## config.mk

```make
export PLATFORM = asap7
export DESIGN_NAME = seven_seg_mux_scanner_flat
export DESIGN_NICKNAME = d
export VERILOG_FILES = /design/src/rtl/seven_seg_mux_scanner_pkg.sv /design/src/rtl/seven_seg_mux_scanner_if.sv /design/src/rtl/seven_seg_mux_scanner_hex_to_seg7.sv /design/src/rtl/seven_seg_mux_scanner.sv /design/src/flat_wrapper.sv
export SDC_FILE = /design/constraint.sdc
export NUM_CORES = 1
export LEC_CHECK = 0
export BUFFER_PORTS_ARGS = -buffer_cell BUFx4_ASAP7_75t_R
export CELL_PAD_IN_SITES_DETAIL_PLACEMENT = 1
export CELL_PAD_IN_SITES_GLOBAL_PLACEMENT = 1
export CORE_MARGIN = 1
export CORE_UTILIZATION = 40
export CORNER = TC
export DETAILED_ROUTE_END_ITERATION = 10
export GPL_ROUTABILITY_DRIVEN = 0
export PLACE_DENSITY_LB_ADDON = 0.1
export SLEW_MARGIN = 20
export SYNTH_ARGS = -nofsm -noshare
export SYNTH_HDL_FRONTEND = slang
export SYNTH_SLANG_ARGS = --single-unit
```

## constraint.sdc

```tcl
# times in ps, capacitances in fF
create_clock -name clock -period 375 [get_ports clock]
set_input_delay 75 -clock clock [delete_from_list [all_inputs] [get_ports clock]]
set_output_delay 75 -clock clock [all_outputs]
set_load 5 [all_outputs]
```

## src/rtl/seven_seg_mux_scanner_pkg.sv

```systemverilog
// Shared definitions for the seven-segment scanner: hex-to-segment table,
// the all-off segment pattern and the digit index width helper.
package seven_seg_pkg;

  // Active-low segment pattern {g,f,e,d,c,b,a} with every segment dark
  localparam logic [6:0] SEG_OFF = 7'h7F;

  // Active-low patterns for hex values 0..F; element 0 is the rightmost entry
  localparam logic [15:0][6:0] HEX7_TABLE = {
    7'h0E, 7'h06, 7'h21, 7'h46,   // F E d C
    7'h03, 7'h08, 7'h10, 7'h00,   // b A 9 8
    7'h78, 7'h02, 7'h12, 7'h19,   // 7 6 5 4
    7'h30, 7'h24, 7'h79, 7'h40    // 3 2 1 0
  };

  // Width of the digit index; never narrower than one bit
  function automatic int idx_width(input int num_digits);
    if (num_digits > 1) begin
      return $clog2(num_digits);
    end else begin
      return 1;
    end
  endfunction

endpackage

```

## src/rtl/seven_seg_mux_scanner_if.sv

```systemverilog
// Digit bus and display pin bundle between the datapath and the scanner.
// master: datapath side (drives values/controls, observes pins).
// slave:  scanner side (consumes values, drives anode/segment pins).
interface seven_seg_mux_scanner_if import seven_seg_pkg::*; #(
  parameter int NUM_DIGITS = 4
) ();

  localparam int IDX_W = idx_width(NUM_DIGITS);

  logic                    enable;
  logic [4*NUM_DIGITS-1:0] digits;
  logic [NUM_DIGITS-1:0]   dp_in;
  logic [NUM_DIGITS-1:0]   blank;
  logic [NUM_DIGITS-1:0]   anode;
  logic [6:0]              seg;
  logic                    dp;
  logic [IDX_W-1:0]        digit_idx;

  modport master (
    output enable, digits, dp_in, blank,
    input  anode, seg, dp, digit_idx
  );

  modport slave (
    input  enable, digits, dp_in, blank,
    output anode, seg, dp, digit_idx
  );

endinterface

```

## src/rtl/seven_seg_mux_scanner_hex_to_seg7.sv

```systemverilog
// Combinational 4-bit hex to active-low 7-segment decoder.
module hex_to_seg7 import seven_seg_pkg::*; (
  input  logic [3:0] value,
  output logic [6:0] seg
);

  // Table lookup of the segment pattern for the hex value
  always_comb begin
    seg = HEX7_TABLE[value];
  end

endmodule

```

## src/rtl/seven_seg_mux_scanner.sv

```systemverilog
// Time-multiplexed driver for an N-digit common-anode seven-segment display.
// A prescaler sets the dwell per digit; the first GUARD cycles of each dwell
// keep all anodes off to avoid ghosting. All pin outputs are registered.
// Optional build macro LEADING_ZERO_BLANK_EN: darkens zero digits above the
// highest non-zero digit (digit 0 always stays lit).
module seven_seg_mux_scanner import seven_seg_pkg::*; #(
  parameter int NUM_DIGITS = 4,
  parameter int PRESCALE   = 100000,
  parameter int GUARD      = 0
) (
  input logic                    clock,
  input logic                    reset,
  seven_seg_mux_scanner_if.slave bus
);

  localparam int               IDX_W     = idx_width(NUM_DIGITS);
  localparam int               CNT_W     = $clog2(PRESCALE);
  localparam logic [CNT_W-1:0] CNT_LAST  = CNT_W'(PRESCALE - 1);
  localparam logic [IDX_W-1:0] IDX_LAST  = IDX_W'(NUM_DIGITS - 1);

  logic [CNT_W-1:0]      count_r;
  logic [IDX_W-1:0]      idx_r;
  logic [3:0]            cur_value_s;
  logic [6:0]            dec_seg_s;
  logic                  in_guard_s;
  logic                  suppressed_s;
  logic                  dark_s;
  logic [NUM_DIGITS-1:0] anode_s;
  logic [6:0]            seg_s;
  logic                  dp_s;
  logic [NUM_DIGITS-1:0] anode_r;
  logic [6:0]            seg_r;
  logic                  dp_r;

  // Prescaler and digit index; both freeze while the scan is disabled
  always_ff @(posedge clock or negedge reset) begin
    if (!reset) begin
      count_r <= {CNT_W{1'b0}};
      idx_r   <= {IDX_W{1'b0}};
    end else if (bus.enable) begin
      if (count_r == CNT_LAST) begin
        count_r <= {CNT_W{1'b0}};
        if (idx_r == IDX_LAST) begin
          idx_r <= {IDX_W{1'b0}};
        end else begin
          idx_r <= idx_r + IDX_W'(1);
        end
      end else begin
        count_r <= count_r + CNT_W'(1);
        idx_r   <= idx_r;
      end
    end else begin
      count_r <= count_r;
      idx_r   <= idx_r;
    end
  end

  // Guard window at the start of each dwell; absent entirely when GUARD is 0
  generate
    if (GUARD > 0) begin : g_guard
      localparam logic [CNT_W-1:0] CNT_GUARD = CNT_W'(GUARD);
      assign in_guard_s = (count_r < CNT_GUARD);
    end else begin : g_no_guard
      assign in_guard_s = 1'b0;
    end
  endgenerate

`ifdef LEADING_ZERO_BLANK_EN
  logic [NUM_DIGITS-1:0] zero_run_s;

  // zero_run_s[i] is set when digit i and every digit above it are zero
  always_comb begin
    zero_run_s = {NUM_DIGITS{1'b0}};
    zero_run_s[NUM_DIGITS-1] = (bus.digits[4*(NUM_DIGITS-1) +: 4] == 4'h0);
    for (int i = NUM_DIGITS - 2; i >= 0; i--) begin
      zero_run_s[i] = zero_run_s[i+1] & (bus.digits[4*i +: 4] == 4'h0);
    end
  end

  // Digit 0 is always shown so a zero value never leaves the display blank
  assign suppressed_s = zero_run_s[idx_r] & (idx_r != {IDX_W{1'b0}});
`else
  assign suppressed_s = 1'b0;
`endif

  assign cur_value_s = bus.digits[{idx_r, 2'b00} +: 4];

  hex_to_seg7 u_hex_to_seg7 (
    .value (cur_value_s),
    .seg   (dec_seg_s)
  );

  // Next pin values: either fully dark or exactly one anode pulled low
  always_comb begin
    dark_s  = !bus.enable || in_guard_s || bus.blank[idx_r] || suppressed_s;
    anode_s = {NUM_DIGITS{1'b1}};
    seg_s   = SEG_OFF;
    dp_s    = 1'b1;
    if (dark_s) begin
      anode_s = {NUM_DIGITS{1'b1}};
      seg_s   = SEG_OFF;
      dp_s    = 1'b1;
    end else begin
      anode_s[idx_r] = 1'b0;
      seg_s          = dec_seg_s;
      dp_s           = ~bus.dp_in[idx_r];
    end
  end

  // Pin registers; reset leaves the display dark
  always_ff @(posedge clock or negedge reset) begin
    if (!reset) begin
      anode_r <= {NUM_DIGITS{1'b1}};
      seg_r   <= SEG_OFF;
      dp_r    <= 1'b1;
    end else begin
      anode_r <= anode_s;
      seg_r   <= seg_s;
      dp_r    <= dp_s;
    end
  end

  assign bus.anode     = anode_r;
  assign bus.seg       = seg_r;
  assign bus.dp        = dp_r;
  assign bus.digit_idx = idx_r;

endmodule

```

## src/flat_wrapper.sv

```systemverilog
// flat-port wrapper written by rule: the top's interface ports become plain ports
module seven_seg_mux_scanner_flat import seven_seg_pkg::*;
#(
  parameter int NUM_DIGITS = 4,
  parameter int PRESCALE   = 100000,
  parameter int GUARD      = 0
)
  (clock, reset, bus_enable, bus_digits, bus_dp_in, bus_blank, bus_anode, bus_seg, bus_dp, bus_digit_idx);
  seven_seg_mux_scanner_if #(.NUM_DIGITS(NUM_DIGITS)) bus_i ();
  input logic clock;
  input logic reset;
  input wire logic [$bits(bus_i.enable)-1:0] bus_enable;
  input wire logic [$bits(bus_i.digits)-1:0] bus_digits;
  input wire logic [$bits(bus_i.dp_in)-1:0] bus_dp_in;
  input wire logic [$bits(bus_i.blank)-1:0] bus_blank;
  output wire logic [$bits(bus_i.anode)-1:0] bus_anode;
  output wire logic [$bits(bus_i.seg)-1:0] bus_seg;
  output wire logic [$bits(bus_i.dp)-1:0] bus_dp;
  output wire logic [$bits(bus_i.digit_idx)-1:0] bus_digit_idx;
  assign bus_i.enable = bus_enable;
  assign bus_i.digits = bus_digits;
  assign bus_i.dp_in = bus_dp_in;
  assign bus_i.blank = bus_blank;
  assign bus_anode = bus_i.anode;
  assign bus_seg = bus_i.seg;
  assign bus_dp = bus_i.dp;
  assign bus_digit_idx = bus_i.digit_idx;
  seven_seg_mux_scanner #(.NUM_DIGITS(NUM_DIGITS), .PRESCALE(PRESCALE), .GUARD(GUARD)) u_core (.clock(clock), .reset(reset), .bus(bus_i));
endmodule
```

==> metrics.md, run 1 <==
| Metric | Value |
|---|---|
| Status | `finished, final reports clean` |
| Clock Pin Slew Worst Setup and Hold Paths | `32 ps` |
| Setup TNS | `0 ps` |
| GR Overflow Total | `0` |
| Setup WS pre-CTS | `36.0 ps` |
| DR vias | `1772` |
| Flop pwr share | `46.1%` |
| WL/cell | `1.64 µm` |
| CP Launch Type | `register` |
| Combinational power share | `31.4%` |
| Via count of the first global-routing pass | `1700` |
| Placed cells | `296` |
| Antenna Cells | `0` |
| Layout area overhead | `28.6%` |
| Crit end category | `output pin` |
| DRT Pass-1 Iters | `4` |
| Power density over the cells | `8420 nW/µm²` |
| Synthesized area | `26.3 µm²` |
| Slew @ Worst Pin | `107 ps` |
| Crit share post-route | `92.2%` |
| Worst reg2reg setup slack | `34 ps` |
| Die H | `10.1 µm` |
| Hold Violations, Final | `0` |
| Sequential element share of the synthesized area | `44.8%` |
| Clk buf depth | `2` |
| Crit path DAT | `271 ps` |
| Fin crit period | `346 ps` |
| Number of top-level pins | `41` |
| Clk Latency, worst-skew pair | `51 ps` |
| Switching pwr | `92.7 µW` |
| Initial Util | `41.7%` |
| Synthesized flop and latch total | `31` |
| Netlist cell types | `26` |
| Final setup violation count | `0` |
| Final Max Tran Viols | `0` |
| Die width | `10.1 µm` |
| Residual DRC | `0` |
| Clock skew | `4.89 ps` |
| First-pass GRT wire length | `822 µm` |
| Sw Ratio | `32.6%` |
| Nets | `272` |
| Hpwl dp | `394 µm` |
| CTS Hold Bufs | `0` |
| Internal power | `192 µW` |
| Worst Path Required | `300 ps` |
| M4 WL post-DR | `55 µm` |
| Worst VDD drop | `0.00193 V` |
| CP max FO | `12` |
| CTS root buf | `BUFx2` |
| Share of cells above drive strength 1 | `43.1%` |
| RSZ-0062 raised after global routing | `false` |
| Slew Limit Headroom | `66.5%` |
| Fmax | `2890 MHz` |
| Slowest-stage cell, CP | `DFFASRHQNx1` |
| Routed Antenna Nets | `0` |
| Fin cells | `304` |
| I/O Buffers | `40` |
| Setup Fix Bufs, Post-CTS | `0` |
| Die area | `102 µm²` |
| Synth top area share | `44.8%` |
| Htree depth | `2` |
| Synth Instances | `173` |
| RR Endpoint | `u_core.bus.seg[5]` |
| Crit path kind | `reg2out` |
| Leakage | `23.0 nW` |
| DRT M2 WL | `201 µm` |
| DR vias/cell | `5.83` |
| Core Region | `63.0 µm²` |
| Worst setup margin | `29.2 ps` |
| CTS buffer count | `5` |
| Largest net degree at the start of global routing | `32` |
| Clock sink total | `31` |
| Top cells by area, synth | `DFFASRHQNx1 (45%), AO211x2 (6.2%), AND2x2 (5.7%), XOR2x2 (5.5%), OR3x1 (4.0%)` |
| Post_cts resized | `0` |
| FF-to-FF path depth | `5` |
| CP Cell Sequence | `INVx1 > BUFx4` |
| R2r startpoint | `u_core.bus.digit_idx[0]` |
| YS warnings | `1` |
| Max-Cap Viols | `0` |
| Iteration-0 DRC Markers | `39` |
| Leading cell type in the layout, fill and taps excluded | `BUFx4` |
| CTS tree | `done` |
| Max stage delay on crit path | `94 ps` |
| Total wire length | `499 µm` |
| Clock power share | `22.5%` |
| GRT Overall Usage | `6.46%` |
| WL M3 | `225 µm` |
| Row count | `29` |
| Commonest non-fill, non-tap cells in the layout | `BUFx4 (40), DFFASRHQNx1 (31), TIEHIx1 (31)` |
| Pwr Total | `284 µW` |
| Post-synth top area cell | `DFFASRHQNx1` |
| HP Class | `in2async` |
| Top Metal Used | `M5` |
| Syn_area_per_cell | `0.152 µm²` |
-- synth_stat cells (all sizes together) --
| library cell | count |
|---|---|
| OA211 | 7 |
| AND2 | 17 |
| OAI21 | 4 |
| OA21 | 1 |
| AO221 | 2 |
| XOR2 | 9 |
| DFFASRHQN | 31 |
| TIEHI | 1 |
| AO21 | 1 |
| AND3 | 8 |
| OR5 | 5 |
| AOI22 | 1 |
| XNOR2 | 6 |
| NAND2 | 11 |
| MAJ | 1 |
| AOI211 | 1 |
| OR4 | 6 |
| AO211 | 7 |
| NOR2 | 3 |
| INV | 20 |
| AND4 | 5 |
| OR2 | 7 |
| BUF | 7 |
| OR3 | 12 |
-- registers in the layout, indices dropped and copies added (netlist names) --
name                  count
u_core.bus.dp             1
u_core.bus.anode          4
u_core.bus.digit_idx      2
u_core.bus.seg            7
u_core.count_r           17
-- metrics by stage --
stage	util [%]	cell area (µm²)	hold WS, ps
floorplan	-	27.6	48.3
finish	53.6	33.8	28.7
global placement	52.4	33.0	72.2
CTS	53.6	33.8	32.6
global route	53.6	33.8	27.4
detailed placement	52.4	33.0	72.3
-- kinds of logic after synthesis --
logic type / Yosys count / synth area share (%)
AND/OR/NAND/NOR: 74 / 25.8
flip-flops: 31 / 44.8
buffers and inverters: 27 / 5.44
AO/OA/AOI/OAI: 24 / 14.2
XOR/XNOR: 15 / 9.16
adder cells (fa/ha/maj): 1 / 0.500
other: 1 / 0.167
-- worst max-delay path: cells and delay by family, from the launching register on --
family / cells / cell delay, ps
buffers and inverters: 2 / 123
flip-flops: 1 / 94
-- worst max-delay path by stage --
stage                                       start                  to  cells past startpoint
after floorplan                 u_core.count_r[1]  u_core.count_r[14]                      6
final                     u_core.bus.digit_idx[0]    bus_digit_idx[0]                      2
after detailed placement               bus_enable  u_core.count_r[14]                      6
after global routing      u_core.bus.digit_idx[0]    bus_digit_idx[0]                      2
after global placement                 bus_enable  u_core.count_r[14]                      6
after CTS                 u_core.bus.digit_idx[0]    bus_digit_idx[0]                      2
-- metal layers --
metal	global-route usage, %	vias to the layer above
M7	0	-
M6	0	0
M5	1.94	0
M4	4.22	19
M3	11.7	84
M2	14.0	964
M1	-	705
-- power groups by stage --
stage	Sequential, mW	Combinational, mW	Clock, mW
after floorplan	0.131	0.0703	0
after global placement	0.134	0.0890	0
after detailed placement	0.134	0.0895	0
after CTS	0.131	0.0901	0.0652
after global routing	0.133	0.0937	0.0679
final	0.131	0.0895	0.0639
-- area by class of cell --
| cell class | count | area, µm² |
|---|---|---|
| fillers | 439 | 29.2 |
| clock buffers | 7 | 0.642 |
| multi-input cells | 114 | 13.0 |
| repair buffers | 42 | 4.32 |
| clock inverters | 1 | 0.0875 |
| inverters | 20 | 0.889 |
| well taps | 58 | 1.69 |
| flip-flops and latches | 31 | 11.8 |
| tie cells | 31 | 1.36 |
Note: power is estimated with default switching activity, not from simulation.
==> inputs of run 2 (changes only) <==
--- a/config.mk
+++ b/config.mk
@@ -14,7 +14,9 @@
 export DETAILED_ROUTE_END_ITERATION = 10
 export GPL_ROUTABILITY_DRIVEN = 0
 export PLACE_DENSITY_LB_ADDON = 0.1
-export SLEW_MARGIN = 20
+export SLEW_MARGIN = 15
 export SYNTH_ARGS = -nofsm -noshare
 export SYNTH_HDL_FRONTEND = slang
+export SYNTH_HIERARCHICAL = 1
+export SYNTH_MINIMUM_KEEP_SIZE = 0
 export SYNTH_SLANG_ARGS = --single-unit
==> run 2 against run 1 <==
Effect of this change: final cell count up 8.9%; combinational power increased by 13%; sequential power rose by 5%; fmax grew 5.0%; area after synthesis increased by 4.4%; critical path depth rose by 8; cell area grew 2.6%; synthesized cell count increased by 16%; global-route usage fell by 0.11 points; highest routed layer unchanged.
==> metrics.md, run 2 <==
| Metric | Value |
|---|---|
| Row count | `30 (was 29)` |
| Syn_area_per_cell | `0.137 µm² (was 0.152 µm²)` |
| Worst setup margin | `45.5 ps (was 29.2 ps)` |
| Initial Util | `41.2% (was 41.7%)` |
| Antenna Cells | `0 (unchanged)` |
| Max-Cap Viols | `0 (unchanged)` |
| Top cells by area, synth | `DFFASRHQNx1 (43%), OR4x1 (6.3%), OR2x2 (5.1%), AO21x1 (4.8%), OR3x1 (4.8%) (was DFFASRHQNx1 (45%), AO211x2 (6.2%), AND2x2 (5.7%), XOR2x2 (5.5%), OR3x1 (4.0%))` |
| Fin cells | `331 (was 304)` |
| Share of cells above drive strength 1 | `38.0% (was 43.1%)` |
| YS warnings | `34 (was 1)` |
| Setup Fix Bufs, Post-CTS | `0 (unchanged)` |
| Residual DRC | `0 (unchanged)` |
| Synthesized area | `27.4 µm² (was 26.3 µm²)` |
| Fillers | `469 (was 439)` |
| Multi-input logic area | `13.4 µm² (was 13.0 µm²)` |
| GRT Overall Usage | `6.36% (was 6.46%)` |
| Top-count cell post-synth | `DFFASRHQNx1 (unchanged)` |
| Synth Instances | `200 (was 173)` |
| Post-synth top area cell | `DFFASRHQNx1 (unchanged)` |
| Final Max Tran Viols | `0 (unchanged)` |
| Setup WS pre-CTS | `52.9 ps (was 36.0 ps)` |
| Clk buf depth | `2 (unchanged)` |
| Pwr Total | `307 µW (was 284 µW)` |
| Die H | `10.3 µm (was 10.1 µm)` |
| Nets | `297 (was 272)` |
| Power density over the cells | `8870 nW/µm² (was 8420 nW/µm²)` |
| Clk Latency, worst-skew pair | `51 ps (about the same)` |
| Crit share post-route | `87.9% (was 92.2%)` |
| Post-layout util | `52.1% (was 53.6%)` |
| Fin crit period | `329 ps (was 346 ps)` |
| Crit end category | `register (was output pin)` |
| Worst reg2reg setup slack | `46 ps (was 34 ps)` |
| DR vias | `1983 (was 1772)` |
| Slew Limit Headroom | `70.9% (was 66.5%)` |
| Die width | `10.3 µm (was 10.1 µm)` |
| Via count of the first global-routing pass | `1954 (was 1700)` |
| Total wire length | `525 µm (was 499 µm)` |
| Layout area overhead | `26.4% (was 28.6%)` |
| DR vias/cell | `5.99 (was 5.83)` |
| Crit path DAT | `363 ps (was 271 ps)` |
| Fraction of registers with async set/reset | `100% (unchanged)` |
| Flip-flop and latch area | `11.8 µm² (unchanged)` |
| Max reg flops | `17 (unchanged)` |
| HP Class | `in2async (unchanged)` |
| CP max FO | `17 (was 12)` |
| Worst VDD drop | `0.00215 V (was 0.00193 V)` |
| Synthesized flop and latch total | `31 (unchanged)` |
| Synth top area share | `42.9% (was 44.8%)` |
| Post-synth top cells | `DFFASRHQNx1 (31), INVx1 (26), OR4x1 (17) (was DFFASRHQNx1 (31), INVx1 (19), AND2x2 (17))` |
| Post_cts resized | `0 (unchanged)` |
| Htree depth | `2 (unchanged)` |
| CTS tree | `done (unchanged)` |
| Leading cell type in the layout, fill and taps excluded | `BUFx4 (unchanged)` |
| Clock Pin Slew Worst Setup and Hold Paths | `31 ps (was 32 ps)` |
| CTS buffer count | `5 (unchanged)` |
| Netlist cell types | `30 (was 26)` |
| DRT Pass-1 Iters | `4 (unchanged)` |
| Placed cells | `323 (was 296)` |
| Core Region | `66.5 µm² (was 63.0 µm²)` |
| Clock sink total | `31 (unchanged)` |
| CTS root buf | `BUFx2 (unchanged)` |
| Clock skew | `5.10 ps (was 4.89 ps)` |
| Fmax | `3040 MHz (was 2890 MHz)` |
| Hold Violations, Final | `0 (unchanged)` |
| Iteration-0 DRC Markers | `48 (was 39)` |
| Number of top-level pins | `41 (unchanged)` |
| Die area | `106 µm² (was 102 µm²)` |
| Status | `finished, final reports clean (unchanged)` |
| Setup TNS | `0 ps (unchanged)` |
| RSZ-0062 raised after global routing | `false (unchanged)` |
| Largest Register | `u_core/count_r (was u_core.count_r)` |
| Crit path kind | `reg2reg (was reg2out)` |
| WL/cell | `1.59 µm (was 1.64 µm)` |
| Sequential element share of the synthesized area | `42.9% (was 44.8%)` |
| GR Overflow Total | `0 (unchanged)` |
| Synth Flop Type | `DFFASRHQNx1 (unchanged)` |
| Worst setup path start | `u_core/bus.digit_idx[0] (was u_core.bus.digit_idx[0])` |
| Largest net degree at the start of global routing | `32 (unchanged)` |
| Slew @ Worst Pin | `93.2 ps (was 107 ps)` |
| Routed Antenna Nets | `0 (unchanged)` |
| Leakage | `24.5 nW (was 23.0 nW)` |
| Hpwl dp | `412 µm (was 394 µm)` |
| First-pass GRT wire length | `887 µm (was 822 µm)` |
| CP Launch Type | `register (unchanged)` |
| Commonest non-fill, non-tap cells in the layout | `BUFx4 (40), DFFASRHQNx1 (31), TIEHIx1 (31) (unchanged)` |
| R2r startpoint | `u_core/bus.digit_idx[0] (was u_core.bus.digit_idx[0])` |
| Final setup violation count | `0 (unchanged)` |
| Worst Path Required | `408 ps (was 300 ps)` |
| CTS Hold Bufs | `0 (unchanged)` |
| I/O Buffers | `40 (unchanged)` |
run 2: logic make-up after synthesis:
group                      count (synthesis)  share of synthesized area, %
buffers and inverters                     37                          7.98
and+or+nand+nor                           83                          27.9
AOI/OAI and AO/OA                         34                          12.9
other                                      1                         0.160
adders and majority gates                  1                         0.479
xor gates and xnor gates                  13                          7.71
DFF                                       31                          42.9
run 2: layout make-up:
| cell class | count | area share (%) |
|---|---|---|
| clock inverters | 1 | 0.210 |
| repair buffers | 42 | 12.3 |
| tie cells | 31 | 3.91 |
| well taps | 60 | 5.05 |
| inverters | 28 | 3.70 |
| multi-input cells | 131 | 38.8 |
| flip-flops and latches | 31 | 33.9 |
| clock buffers | 7 | 2.15 |
run 2: through the flow:
| step | hold WS (ps) | cell area, µm² |
|---|---|---|
| floorplan | 48.3 | 28.7 |
| global placement | 74.7 | 33.8 |
| detailed placement | 76.7 | 33.8 |
| CTS | 32.7 | 34.6 |
| global route | 28.1 | 34.6 |
| finish | 32.5 | 34.6 |
run 2: power by group:
group | leakage [nW] | internal, mW | switching [mW]
clock network | 0.964 | 0.0346 | 0.0336
registers | 5.76 | 0.113 | 0.0251
logic | 17.8 | 0.0560 | 0.0451
total | 24.5 | 0.204 | 0.104
run 2: path summary, 6_finish.rpt:
check | cells after the start | endpoint
min in group clock | 2 | u_core/count_r[0]
worst min register to register | 2 | u_core/count_r[11]
worst max-delay path | 10 | u_core/bus.seg[6]
worst max register to register | 10 | u_core/bus.seg[6]
worst min-delay path | 1 | u_core/count_r[2]
max in group asynchronous | 1 | u_core/bus.anode[0]
run 2: worst max-delay path: stages (launching register included):
cell and delay [ps]:
DFFASRHQNx1 65, BUFx3 35, AND2x2 28, AO21x1 21, OR2x2 23, OA21x2 29, INVx1 21, AND3x1 33
AO21x1 19, AO21x1 18, OR2x2 18
run 2: per-layer routing:
metal	track usage, %	wire length [µm]
M2	14.1	212
M3	12.5	253
M4	2.58	39
M5	1.99	19
M6	0	0
M7	0	0
==> inputs of run 3 (changes only) <==
--- a/config.mk
+++ b/config.mk
@@ -9,12 +9,11 @@
 export CELL_PAD_IN_SITES_DETAIL_PLACEMENT = 1
 export CELL_PAD_IN_SITES_GLOBAL_PLACEMENT = 1
 export CORE_MARGIN = 1
-export CORE_UTILIZATION = 40
+export CORE_UTILIZATION = 44
 export CORNER = TC
 export DETAILED_ROUTE_END_ITERATION = 10
 export GPL_ROUTABILITY_DRIVEN = 0
-export PLACE_DENSITY_LB_ADDON = 0.1
-export SLEW_MARGIN = 15
+export PLACE_DENSITY_LB_ADDON = 0.05
 export SYNTH_ARGS = -nofsm -noshare
 export SYNTH_HDL_FRONTEND = slang
 export SYNTH_HIERARCHICAL = 1
==> run 3 against run 2 <==
Effect of this change: critical path depth unchanged; clock skew decreased by 0.31 ps; utilization increased by 6.0 points; flip-flop and latch count unchanged; combinational power about the same; final cell count decreased by 1.2%; first-iteration DRC count decreased by 58%; fmax decreased by 0.71%; cell area decreased by 0.63%; critical path type unchanged; critical endpoint unchanged; largest power group unchanged; highest routed layer unchanged.
==> metrics.md, run 3 (same netlist as run 2, synthesis figures left out) <==
| Metric | Value |
|---|---|
| Status | `finished, final reports clean (unchanged)` |
| GRT Overall Usage | `7.29% (was 6.36%)` |
| Fin crit period | `332 ps (was 329 ps)` |
| Crit path DAT | `365 ps (was 363 ps)` |
| Clock skew | `4.79 ps (was 5.10 ps)` |
| Fmax | `3010 MHz (was 3040 MHz)` |
| Row count | `28 (was 30)` |
| Largest Register | `u_core/count_r (unchanged)` |
| DR vias/cell | `6.18 (was 5.99)` |
| Setup TNS | `0 ps (unchanged)` |
| DRT Pass-1 Iters | `2 (was 4)` |
| Switching pwr | `103 µW (was 104 µW)` |
| Leading cell type in the layout, fill and taps excluded | `BUFx4 (unchanged)` |
| Clk Latency, worst-skew pair | `51 ps (about the same)` |
| Crit share post-route | `88.5% (was 87.9%)` |
| Number of top-level pins | `41 (unchanged)` |
| R2r startpoint | `u_core/bus.digit_idx[0] (unchanged)` |
| Hold Violations, Final | `0 (unchanged)` |
| Slew @ Worst Pin | `91.2 ps (was 93.2 ps)` |
| Sw Ratio | `34.1% (was 33.8%)` |
| Crit path kind | `reg2reg (unchanged)` |
| Clock power share | `20.6% (was 22.2%)` |
| Clock Pin Slew Worst Setup and Hold Paths | `30 ps (was 31 ps)` |
| Setup Fix Bufs, Post-CTS | `0 (unchanged)` |
| CTS Hold Bufs | `0 (unchanged)` |
| Combinational power share | `33.5% (was 32.9%)` |
| Die H | `9.89 µm (was 10.3 µm)` |
| Residual DRC | `0 (unchanged)` |
| Finished Cell Area | `34.4 µm² (was 34.6 µm²)` |
| CP delay by family, top | `simple AND/OR/NAND/NOR gates (unchanged)` |
| Final Max Tran Viols | `0 (unchanged)` |
| Total wire length | `544 µm (was 525 µm)` |
| FF-to-FF path depth | `10 (unchanged)` |
| Hpwl dp | `428 µm (was 412 µm)` |
| Layout area overhead | `25.6% (was 26.4%)` |
| Power density over the cells | `8760 nW/µm² (was 8870 nW/µm²)` |
| RSZ-0062 raised after global routing | `false (unchanged)` |
| Iteration-0 DRC Markers | `20 (was 48)` |
| Die area | `97.9 µm² (was 106 µm²)` |
| Nets | `297 (unchanged)` |
| Max-Cap Viols | `0 (unchanged)` |
| Internal power | `199 µW (was 204 µW)` |
| CP Launch Type | `register (unchanged)` |
| CP bufs+invs | `2 (unchanged)` |
| Via count of the first global-routing pass | `1937 (was 1954)` |
| Share of cells above drive strength 1 | `38.0% (unchanged)` |
| Max reg flops | `17 (unchanged)` |
| Slowest-stage cell, CP | `DFFASRHQNx1 (unchanged)` |
| First-pass GRT wire length | `919 µm (was 887 µm)` |
| Worst reg2reg setup slack | `43 ps (was 46 ps)` |
| Flop pwr share | `45.9% (was 44.9%)` |
| Crit path top cell by count | `AO21x1 (unchanged)` |
| CTS root buf | `BUFx2 (unchanged)` |
| Final setup violation count | `0 (unchanged)` |
| Leakage | `24.3 nW (was 24.5 nW)` |
| Slew Limit Headroom | `71.5% (was 70.9%)` |
| Cell Area, Placed | `33.7 µm² (was 33.8 µm²)` |
| CTS buffer count | `5 (unchanged)` |
| Htree depth | `2 (unchanged)` |
| GR Overflow Total | `0 (unchanged)` |
| Max stage delay on crit path | `65 ps (about the same)` |
| Crit end category | `register (unchanged)` |
| Largest net degree at the start of global routing | `32 (unchanged)` |
| Commonest non-fill, non-tap cells in the layout | `BUFx4 (40), DFFASRHQNx1 (31), TIEHIx1 (31) (unchanged)` |
| Worst VDD drop | `0.00201 V (was 0.00215 V)` |
| I/O Buffers | `40 (unchanged)` |
| CP max FO | `17 (unchanged)` |
| Worst Path Required | `408 ps (about the same)` |
| Clock sink total | `31 (unchanged)` |
| Initial Util | `46.3% (was 41.2%)` |
| RR Endpoint | `u_core/bus.seg[6] (unchanged)` |
| HP Class | `in2async (unchanged)` |
| Post_cts resized | `0 (unchanged)` |
| Die width | `9.89 µm (was 10.3 µm)` |
| CTS tree | `done (unchanged)` |
| Antenna Cells | `0 (unchanged)` |
| Clk buf depth | `2 (unchanged)` |
| WL/cell | `1.66 µm (was 1.59 µm)` |
| DR vias | `2020 (was 1983)` |
| Routed Antenna Nets | `0 (unchanged)` |
| CP Cell Sequence | `BUFx3 > AND2x2 > AO21x1 > OR2x2 > OA21x2 > INVx1 > AND3x1 > AO21x1 > AO21x1 > OR2x2 (unchanged)` |
| Core Region | `59.2 µm² (was 66.5 µm²)` |
-- run 3: changes by cell type in the layout (fill, tap and decap cells not counted), sizes merged --
cell  before  now
BUF       49   50
INV       29   28
-- run 3: routing by layer --
layer	track usage (%)	routed length, µm
M6	0	0
M5	2.37	17
M3	13.9	258
M2	15.9	210
M4	3.80	58
M7	0	0
-- run 3: metrics by stage --
step                      power, mW  hold WS (ps)  setup slack [ps]  utilization, %  std cells
after floorplan               0.221          48.3              40.3               -        230
after global placement        0.240          74.2              55.0            56.9        319
after detailed placement      0.242          75.7              48.4            56.9        319
after CTS                     0.303          34.8              42.3            58.2        327
after global routing          0.312          33.3              28.8            58.2        327
final                         0.301          34.8              43.1            58.2        327
-- run 3: layout make-up --
type,instances,area [µm²]
multi-input cells,131,13.4
well taps,56,1.63
flip-flops and latches,31,11.8
clock buffers,8,0.714
tie cells,31,1.36
repair buffers,42,4.26
inverters,28,1.28
fillers,456,24.8
-- run 3: how the worst max path moves through the flow --
stage / start / endpoint / cells past startpoint
after floorplan: u_core/bus.digit_idx[0] / u_core/bus.seg[0] / 11
after global placement: u_core/bus.digit_idx[0] / u_core/bus.seg[6] / 10
after detailed placement: u_core/bus.digit_idx[0] / u_core/bus.seg[6] / 10
after CTS: u_core/bus.digit_idx[0] / u_core/bus.seg[6] / 10
after global routing: u_core/bus.digit_idx[0] / u_core/bus.seg[6] / 10
final: u_core/bus.digit_idx[0] / u_core/bus.seg[6] / 10
-- run 3: power groups by stage --
stage	sequential, mW	clock [mW]	combinational [mW]
5_1_grt	0.140	0.0658	0.106
3_3_place_gp	0.140	0	0.100
4_1_cts	0.138	0.0635	0.101
2_1_floorplan	0.134	0	0.0877
3_5_place_dp	0.141	0	0.101
6_report	0.138	0.0620	0.101
